File: src/rtl/cpu6502_interrupt_controller.sv
// 6502 interrupt/reset front end: pin synchronisers, NMI edge latch,
// boundary polling and live vector-low selection with NMI hijack.
module cpu6502_interrupt_controller #(
    parameter int SYNC_STAGES = 2
) (
    input  logic       clock,
    input  logic       reset,
    input  logic       enable,
    input  logic       nNMI,
    input  logic       nIRQ,
    input  logic       iFlag,
    input  logic       pollInterrupts,
    input  logic       vectorTaken,
    output logic       interruptPending,
    output logic [1:0] interruptType,
    output logic [7:0] vectorLow,
    output logic       breakFlag,
    output logic       nmiLatchedOut
);

    localparam logic [1:0] T_NONE = 2'b00;
    localparam logic [1:0] T_IRQ  = 2'b01;
    localparam logic [1:0] T_NMI  = 2'b10;
    localparam logic [1:0] T_RST  = 2'b11;

    logic [SYNC_STAGES-1:0] r_nmiSyncFf;
    logic [SYNC_STAGES-1:0] r_irqSyncFf;
    logic                   r_nmiPrev;
    logic                   r_nmiLatched;
    logic                   r_resetPending;
    logic [1:0]             r_polledType;
    logic                   r_breakFlag;

    logic       w_nmiSync;
    logic       w_irqSync;
    logic       w_nmiEdge;
    logic       w_irqActive;
    logic       w_rstPost;
    logic       w_nmiPost;
    logic [1:0] w_pollType;
    logic [1:0] w_baseType;
    logic [1:0] w_typeNext;
    logic       w_nmiNext;

    assign w_nmiSync   = r_nmiSyncFf[SYNC_STAGES-1];
    assign w_irqSync   = r_irqSyncFf[SYNC_STAGES-1];
    assign w_nmiEdge   = r_nmiPrev & ~w_nmiSync;
    assign w_irqActive = ~w_irqSync & ~iFlag;

    // vectorTaken clears first; a same-cycle poll sees the cleared state
    always_comb begin
        w_rstPost  = r_resetPending & ~vectorTaken;
        w_nmiPost  = r_nmiLatched
                   & ~(vectorTaken & ~r_resetPending);
        w_nmiNext  = w_nmiPost | w_nmiEdge;
        w_baseType = vectorTaken ? T_NONE : r_polledType;
        w_pollType = T_NONE;
        if (w_rstPost)
            w_pollType = T_RST;
        else if (w_nmiPost)
            w_pollType = T_NMI;
        else if (w_irqActive)
            w_pollType = T_IRQ;
        w_typeNext = w_baseType;
        // type encoding is ordered by priority: only upgrade
        if (pollInterrupts && (w_pollType > w_baseType))
            w_typeNext = w_pollType;
    end

    always_ff @(posedge clock) begin
        if (reset) begin
            r_nmiSyncFf    <= '1;
            r_irqSyncFf    <= '1;
            r_nmiPrev      <= 1'b1;
            r_nmiLatched   <= 1'b0;
            r_resetPending <= 1'b1;
            r_polledType   <= T_NONE;
            r_breakFlag    <= 1'b1;
        end else if (enable) begin
            r_nmiSyncFf[0] <= nNMI;
            r_irqSyncFf[0] <= nIRQ;
            for (int i = 1; i < SYNC_STAGES; i++) begin
                r_nmiSyncFf[i] <= r_nmiSyncFf[i-1];
                r_irqSyncFf[i] <= r_irqSyncFf[i-1];
            end
            r_nmiPrev      <= w_nmiSync;
            r_nmiLatched   <= w_nmiNext;
            r_resetPending <= w_rstPost;
            r_polledType   <= w_typeNext;
            r_breakFlag    <= (w_typeNext == T_NONE);
        end
    end

    assign interruptPending = (r_polledType != T_NONE);
    assign interruptType    = r_polledType;
    assign breakFlag        = r_breakFlag;
    assign nmiLatchedOut    = r_nmiLatched;
    assign vectorLow        = r_resetPending ? 8'hFC :
                              r_nmiLatched   ? 8'hFA : 8'hFE;

endmodule

File: config.mk
export PLATFORM = ihp-sg13g2
export DESIGN_NAME = cpu6502_interrupt_controller
export DESIGN_NICKNAME = d
export VERILOG_FILES = /design/src/rtl/cpu6502_interrupt_controller.sv
export SDC_FILE = /design/constraint.sdc
export NUM_CORES = 1
export LEC_CHECK = 0
export ABC_AREA = 1
export ABC_CLOCK_PERIOD_IN_PS = 1700
export BUFFER_PORTS_ARGS = -buffer_cell sg13g2_buf_2
export CORE_AREA = 35 35 98 101
export CTS_CLUSTER_SIZE = 7
export DETAILED_ROUTE_END_ITERATION = 8
export DIE_AREA = 0 0 133 136
export PLACE_DENSITY = 0.44
export SLEW_MARGIN = 15
export SYNTH_ARGS = -nofsm -noshare
export SYNTH_HDL_FRONTEND = slang
export SYNTH_SLANG_ARGS = --single-unit
File: constraint.sdc
create_clock -name clock -period 1.7 [get_ports clock]
set_input_delay 0.255 -clock clock [delete_from_list [all_inputs] [get_ports clock]]
set_output_delay 0.255 -clock clock [all_outputs]
set_load 0.01 [all_outputs]
==> results of run 1 <==
[cell type report]
cell class,instances,area (sq um)
Tie cell,16,116.1
Inverter,13,85.28
Fill cell,279,2580
Multi-Input combinational cell,39,362.9
Sequential cell,10,489.9
Clock buffer,3,27.22
Timing Repair Buffer,16,141.5
[state kept, by name, summed over array words and instances (netlist names)]
register,cells
r_nmiPrev,1
breakFlag,1
r_irqSyncFf,2
interruptType,2
r_nmiSyncFf,2
nmiLatchedOut,1
r_resetPending,1
[per-layer routing]
layer	GRT usage, %	part of all wire (%)	up-vias
Metal5	0	0	-
Metal4	0	0	0
Metal3	3.244	53	0
Metal2	3.347	47	174
Metal1	-	-	266
[power groups by stage]
stage          sequential, mW  combinational [mW]  clock [mW]
6_report                0.327              0.0586      0.0867
5_1_grt                 0.327              0.0682      0.0993
4_1_cts                 0.326              0.0597      0.0914
3_5_place_dp            0.331              0.0595           0
3_3_place_gp            0.332              0.0599           0
2_1_floorplan           0.332              0.0374           0
[through the flow]
step / util [%] / hold WS [ns] / instances
finish: 32.16 / 0.2799 / 97
global route: 32.16 / 0.2830 / 97
CTS: 32.16 / 0.2827 / 97
detailed placement: 31.44 / 0.2968 / 94
global placement: 31.44 / 0.2942 / 94
floorplan: - / 0.2742 / 85
[synth_stat cells, drive strengths merged]
master / count
nor2: 6
buf: 7
nand2b: 1
nor2b: 1
a221oi: 1
inv: 13
a21oi: 11
o21ai: 7
tielo: 1
tiehi: 1
dfrbpq: 10
nor3: 1
nand4: 1
nand2: 8
a21o: 2
[cell families after synthesis]
group / Yosys count / share of synthesized area (%)
flops: 10 / 48.47
compound gates: 21 / 20.65
buf+inv: 20 / 14.18
simple gates: 18 / 15.26
other cells: 2 / 1.436
[critical path: stages (launching register included)]
cell      delay, ns
dfrbpq_1       0.25
nand2b_1       0.10
buf_2          0.08
[how the worst min path moves through the flow]
stage | start | endpoint | slack [ns]
global route | reset | nmiLatchedOut$_SDFFE_PP0P_ | 0.28
CTS | reset | nmiLatchedOut$_SDFFE_PP0P_ | 0.28
floorplan | r_irqSyncFf[0]$_SDFFE_PP1P_ | r_irqSyncFf[0]$_SDFFE_PP1P_ | 0.27
global placement | r_nmiSyncFf[0]$_SDFFE_PP1P_ | r_nmiSyncFf[0]$_SDFFE_PP1P_ | 0.29
detailed placement | r_irqSyncFf[0]$_SDFFE_PP1P_ | r_irqSyncFf[0]$_SDFFE_PP1P_ | 0.30
finish | reset | nmiLatchedOut$_SDFFE_PP0P_ | 0.28
==> summary.md, run 1 <==
| Metric | Value |
|---|---|
| Most frequent cells in the layout | `17 x buf_2, 15 x tiehi, 11 x inv_1, 10 x a21oi_1, 10 x dfrbpq_1` |
| Seq pwr share | `69.2%` |
| Metal2 wire length | `991 microns` |
| Iter 0 DRT Violations | `13` |
| Initial antenna violation count | `0` |
| Slack of the worst reg-to-reg path | `slightly above 0.9 ns` |
| Setup crit end kind | `output pin` |
| Most common cell after layout, fill and taps aside | `buf_2` |
| Antenna Cells | `0` |
| Final ANT Viol Nets | `0` |
| Hold-fix buffers, CTS | `0` |
| Top Ports | `21` |
| Vias in the first global route | `roughly 460` |
| Tap cells | `0` |
| Hold WC Path Type | `in2reg` |
| Fin crit share | `49.35%` |
| Post-synthesis cell area | `between 1000 and 1500 sq um` |
| Initial core utilization | `26.57%` |
| Setup-violating endpoint count in the final report | `0` |
| Final Max Tran Viols | `0` |
| PD cells | `slightly below 400 nW/um^2` |
| IR drop worst, VDD | `between 1500 and 2000 uV` |
| CP arrival | `~0.58 ns` |
| Grt total ovfl | `0` |
| Metal4 WL | `0 microns` |
| Clock Latency Late Sink | `around 0.16 ns` |
| Crit path kind | `reg2out` |
| Crit path max fanout | `6` |
| Sw Share | `roughly a fifth` |
| Yosys top cell area share | `48.47%` |
| CTS tree | `built` |
| Metal3 Routed Length | `1.126 mm` |
| Area Growth Syn to Fin | `21.01%` |
| H-tree depth | `1` |
| Routability cong. | `0.4800` |
| Cell taking the most area after synthesis | `dfrbpq_1` |
| Pleak | `between 150 and 200 nW` |
| Die X | `~130 microns` |
| Register area share after synthesis | `between 40% and 50%` |
| R2R depth | `8` |
| Data required time of the critical path | `approximately 1.4 ns` |
| Final hold violation count | `0` |
| Worst-Margin Slew | `0.1228 ns` |
| Die ar. | `18090 sq um` |
| Layout cell share with drive strength beyond 1 | `around 25%` |
| Post-DP HPWL | `1.817 mm` |
| Critical Path End | `interruptPending` |
| Yosys warnings | `1` |
| Worst r2r src | `r_resetPending$_SDFFE_PP1P_` |
| Critical path startpoint | `interruptType[1]$_SDFFE_PP0P_` |
| Logic pwr share | `around an eighth` |
| Largest net degree at the start of global routing | `9` |
| Peak Freq | `approximately 1.2 GHz` |
| Via count | `440` |
| Slew HR | `95.10%` |
| Unrepaired setup endpoints after global routing | `false` |
| CTS sink cnt | `10` |
| Clock Tree Buf Depth | `2` |
| Post-synthesis instance total | `71` |
| Rows | `16` |
| IO Port Bufs | `14` |
| WL final | `approximately 2.1 mm` |
| Postcts setup bufs | `0` |
| Clk pwr share | `between 10% and 20%` |
| Max-fanout violation count | `0` |
| Routed vias/inst | `~4.5` |
| Setup TNS | `0 ns` |
| GRT Overall Usage | `approximately 1.6%` |
| MaxCap Viol Count | `0` |
| Chip height | `around 140 microns` |
| CTS-repair resized insts | `0` |
| DP Area | `~1200 sq um` |
| Pre-CTS WS | `about 0.83 ns` |
| Startpoint Class | `flip-flop` |
| Int Power | `~0.38 mW` |
| Outcome | `complete, no violations` |
| Syn_area_per_cell | `14.23 sq um` |
| Drt first pass iters | `2` |
| Switching pwr | `0.09354 mW` |
| Clk root buf | `buf_2` |
| Fin area | `about 1200 sq um` |
| Final WS setup | `0.8610 ns` |
| FF-to-FF End | `breakFlag$_SDFFE_PP1P_` |
| Post-route DRC violation count | `0` |
| Core area | `about 3800 sq um` |
| Post-layout minimum cycle time | `about 0.84 ns` |
| Hold Path Depth | `2` |
| TritonCTS Buffers | `3` |
| Area contributors post-synth | `dfrbpq_1 48%, a21oi_1 9.0%, o21ai_1 6.3%` |
| Clock Pin Slew Worst Setup and Hold Paths | `approximately 0.070 ns` |
| Nets@finish | `approximately 110` |
| Yosys cell types | `21` |
| Drt wl/cell | `~22 microns` |
| First-pass GRT wire length | `slightly above 3 mm` |
| Clk_skew | `0.006618 ns` |
| Total power | `between 0.4 and 0.5 mW` |
| Synth Register Bits | `10` |
No activity file was read; power rests on OpenSTA's default activity.
==> run 2: changes to the inputs <==
Settings changed: ABC_CLOCK_PERIOD_IN_PS 1700 to 800.
Clock period 1.7 ns to 0.8 ns, I/O delays scaled along.
==> run 2 against run 1 <==
  * Routed wire length up 3.3%
  * Critical path type is now reg2reg
  * Final cell count increased by 2.1%
  * Highest routed layer is now Metal4
  * Worst hold slack lost 0.12 ns
==> summary.md, run 2 (synthesis gave the netlist of run 1 again) <==
| Metric | Value |
|---|---|
| Hold WC Path Type | `in2reg` |
| Final ANT Viol Nets | `0 (unchanged)` |
| Die X | `133 microns (unchanged)` |
| First-pass GRT wire length | `3.297 mm (+7.5%)` |
| Antenna Cells | `0 (unchanged)` |
| Nets@finish | `109 (+1.9%)` |
| Crit path kind | `reg2reg` |
| Hold Path Depth | `2 (unchanged)` |
| Initial core utilization | `26.57% (unchanged)` |
| Sw Share | `19.10% (-0.73 points)` |
| Total power | `1.003 mW (+110%)` |
| Switching pwr | `0.1916 mW (+100%)` |
| FF/Latch Area | `495.3 sq um (+1.1%)` |
| GRT Overall Usage | `1.716% (+0.066 points)` |
| Setup-violating endpoint count in the final report | `0 (unchanged)` |
| Area Growth Syn to Fin | `24.42%` |
| CTS tree | `built` |
| Post-route DRC violation count | `0 (unchanged)` |
| Final hold violation count | `0 (unchanged)` |
| Pleak | `160.5 nW (-0.28%)` |
| FF-to-FF End | `interruptType[0]$_SDFFE_PP0P_` |
| Chip height | `136 microns (unchanged)` |
| Data required time of the critical path | `0.85 ns (-0.59 ns)` |
| Clock Pin Slew Worst Setup and Hold Paths | `0.06 ns (about the same)` |
| Core area | `3803 sq um (unchanged)` |
| Fin cells | `99 (+2.1%)` |
| Peak Freq | `1.348 GHz` |
| Clock Tree Buf Depth | `2 (unchanged)` |
| Critical Path End | `interruptType[0]$_SDFFE_PP0P_` |
| Initial antenna violation count | `0 (unchanged)` |
| Fin crit share | `about 93%` |
| Via count | `453 (+3.0%)` |
| Logic pwr share | `13.2% (+0.8 points)` |
| Drt wl/cell | `22.09 microns (+1.2%)` |
| H-tree depth | `1 (unchanged)` |
| Dpl cells | `94 (unchanged)` |
| Startpoint Class | `flip-flop` |
| Max-fanout violation count | `0 (unchanged)` |
| Grt total ovfl | `0 (unchanged)` |
| Most common cell after layout, fill and taps aside | `buf_2` |
| Setup crit end kind | `flip-flop` |
| Worst r2r src | `r_resetPending$_SDFFE_PP1P_` |
| Critical path startpoint | `r_resetPending$_SDFFE_PP1P_` |
| Filler cell count | `270 (-3.2%)` |
| Final Util | `33.06% (+0.91 points)` |
| PD cells | `797.9 nW/um^2 (+110%)` |
| Largest net degree at the start of global routing | `9 (unchanged)` |
| Drt first pass iters | `4 (+2)` |
| Clk pwr share | `17.1% (-1.3 points)` |
| CP arrival | `0.79 ns (+0.21 ns)` |
| Final Max Tran Viols | `0 (unchanged)` |
| Clock Latency Late Sink | `0.16 ns (about the same)` |
| Crit path max fanout | `5 (-1)` |
| Iter 0 DRT Violations | `8 (-5)` |
| Multi-input combinational cell area | `375.6 sq um (+3.5%)` |
| Slew HR | `95.49% (+0.39 points)` |
| Post-layout minimum cycle time | `~0.74 ns` |
| Most frequent cells in the layout | `17 x buf_2, 15 x tiehi, 10 x inv_1, 9 x a21oi_1` |
| Post-DP HPWL | `1.877 mm (+3.3%)` |
| Die ar. | `18090 sq um (unchanged)` |
| Routed vias/inst | `4.576 (+0.87%)` |
| Tap cells | `0 (unchanged)` |
| TritonCTS Buffers | `3 (unchanged)` |
| Hold-fix buffers, CTS | `0 (unchanged)` |
| Clk_skew | `0.001237 ns (-0.005381 ns)` |
| Rows | `16 (unchanged)` |
| Worst-Margin Slew | `0.1132 ns (-0.009669 ns)` |
| Layout cell share with drive strength beyond 1 | `31.31% (+6.6 points)` |
| Routability cong. | `0.4800 (unchanged)` |
| IO Port Bufs | `14 (unchanged)` |
| IR drop worst, VDD | `6371 uV (+290%)` |
| Outcome | `complete, no violations` |
| Int Power | `0.8115 mW (+110%)` |
| Slack of the worst reg-to-reg path | `0.06 ns (-0.85 ns)` |
| Vias in the first global route | `512 (+12%)` |
| Seq pwr share | `69.6% (+0.4 points)` |
| CTS sink cnt | `10 (unchanged)` |
| Clk root buf | `buf_2` |
| R2R depth | `7 (-1)` |
| WL final | `2.187 mm (+3.3%)` |
| Top Ports | `21 (unchanged)` |
| MaxCap Viol Count | `0 (unchanged)` |
-- run 2: repair_timing --
| action | 4_1_cts | 5_1_grt |
|---|---|---|
| setup buffers | 0 | 2 |
| pin swaps | 0 | 2 |
| setup endpoints to repair | 1 | 2 |
| gates resized for setup | 1 | 6 |
-- run 2: metrics by stage --
stage,worst slack (ns),setup TNS [ns],hold slack [ns],cell area [sq um]
after global routing,-0.001788,-0.001788,0.1588,1257
after global placement,0.01301,0,0.2924,1196
after floorplan,0.08747,0,0.1758,1112
after CTS,0.02342,0,0.1561,1225
final,0.05824,0,0.1596,1257
after detailed placement,0.009186,0,0.2945,1196
-- run 2: area by class of cell --
cell class | instances | area share (%)
multi-input cells | 39 | 29.87
tie cells | 16 | 9.235
repair buffers | 18 | 12.41
flip-flops and latches | 10 | 39.39
clock buffers | 3 | 2.165
inverters | 13 | 6.926
-- run 2: power groups by stage --
stage	clock [mW]	sequential, mW	combinational [mW]
2_1_floorplan	0	0.705	0.0795
3_3_place_gp	0	0.704	0.127
3_5_place_dp	0	0.705	0.127
4_1_cts	0.184	0.696	0.128
5_1_grt	0.197	0.700	0.153
6_report	0.172	0.699	0.133
-- run 2: worst min-delay path by stage --
| stage | from | end | slack [ns] |
|---|---|---|---|
| finish | reset | nmiLatchedOut$_SDFFE_PP0P_ | 0.16 |
| global route | nNMI | r_nmiSyncFf[0]$_SDFFE_PP1P_ | 0.16 |
| CTS | nNMI | r_nmiSyncFf[0]$_SDFFE_PP1P_ | 0.16 |
| detailed placement | r_nmiSyncFf[0]$_SDFFE_PP1P_ | r_nmiSyncFf[0]$_SDFFE_PP1P_ | 0.29 |
| global placement | r_irqSyncFf[0]$_SDFFE_PP1P_ | r_irqSyncFf[0]$_SDFFE_PP1P_ | 0.29 |
| floorplan | reset | nmiLatchedOut$_SDFFE_PP0P_ | 0.18 |
-- run 2: routing by layer --
layer   global-route usage [%]  vias to the layer above  wire, microns
Metal1                       -                      267              -
Metal2                   3.702                      182           1036
Metal3                   3.205                        4           1111
Metal4                       0                        0             39
Metal5                       0                        -              0
-- run 2: critical path, stage by stage (launching register included) --
cell      delay [ns]
dfrbpq_2        0.22
inv_8           0.03
nor2_2          0.07
inv_2           0.04
nand2_2         0.04
a21oi_2         0.06
nor3_1          0.11
nor2b_1         0.04
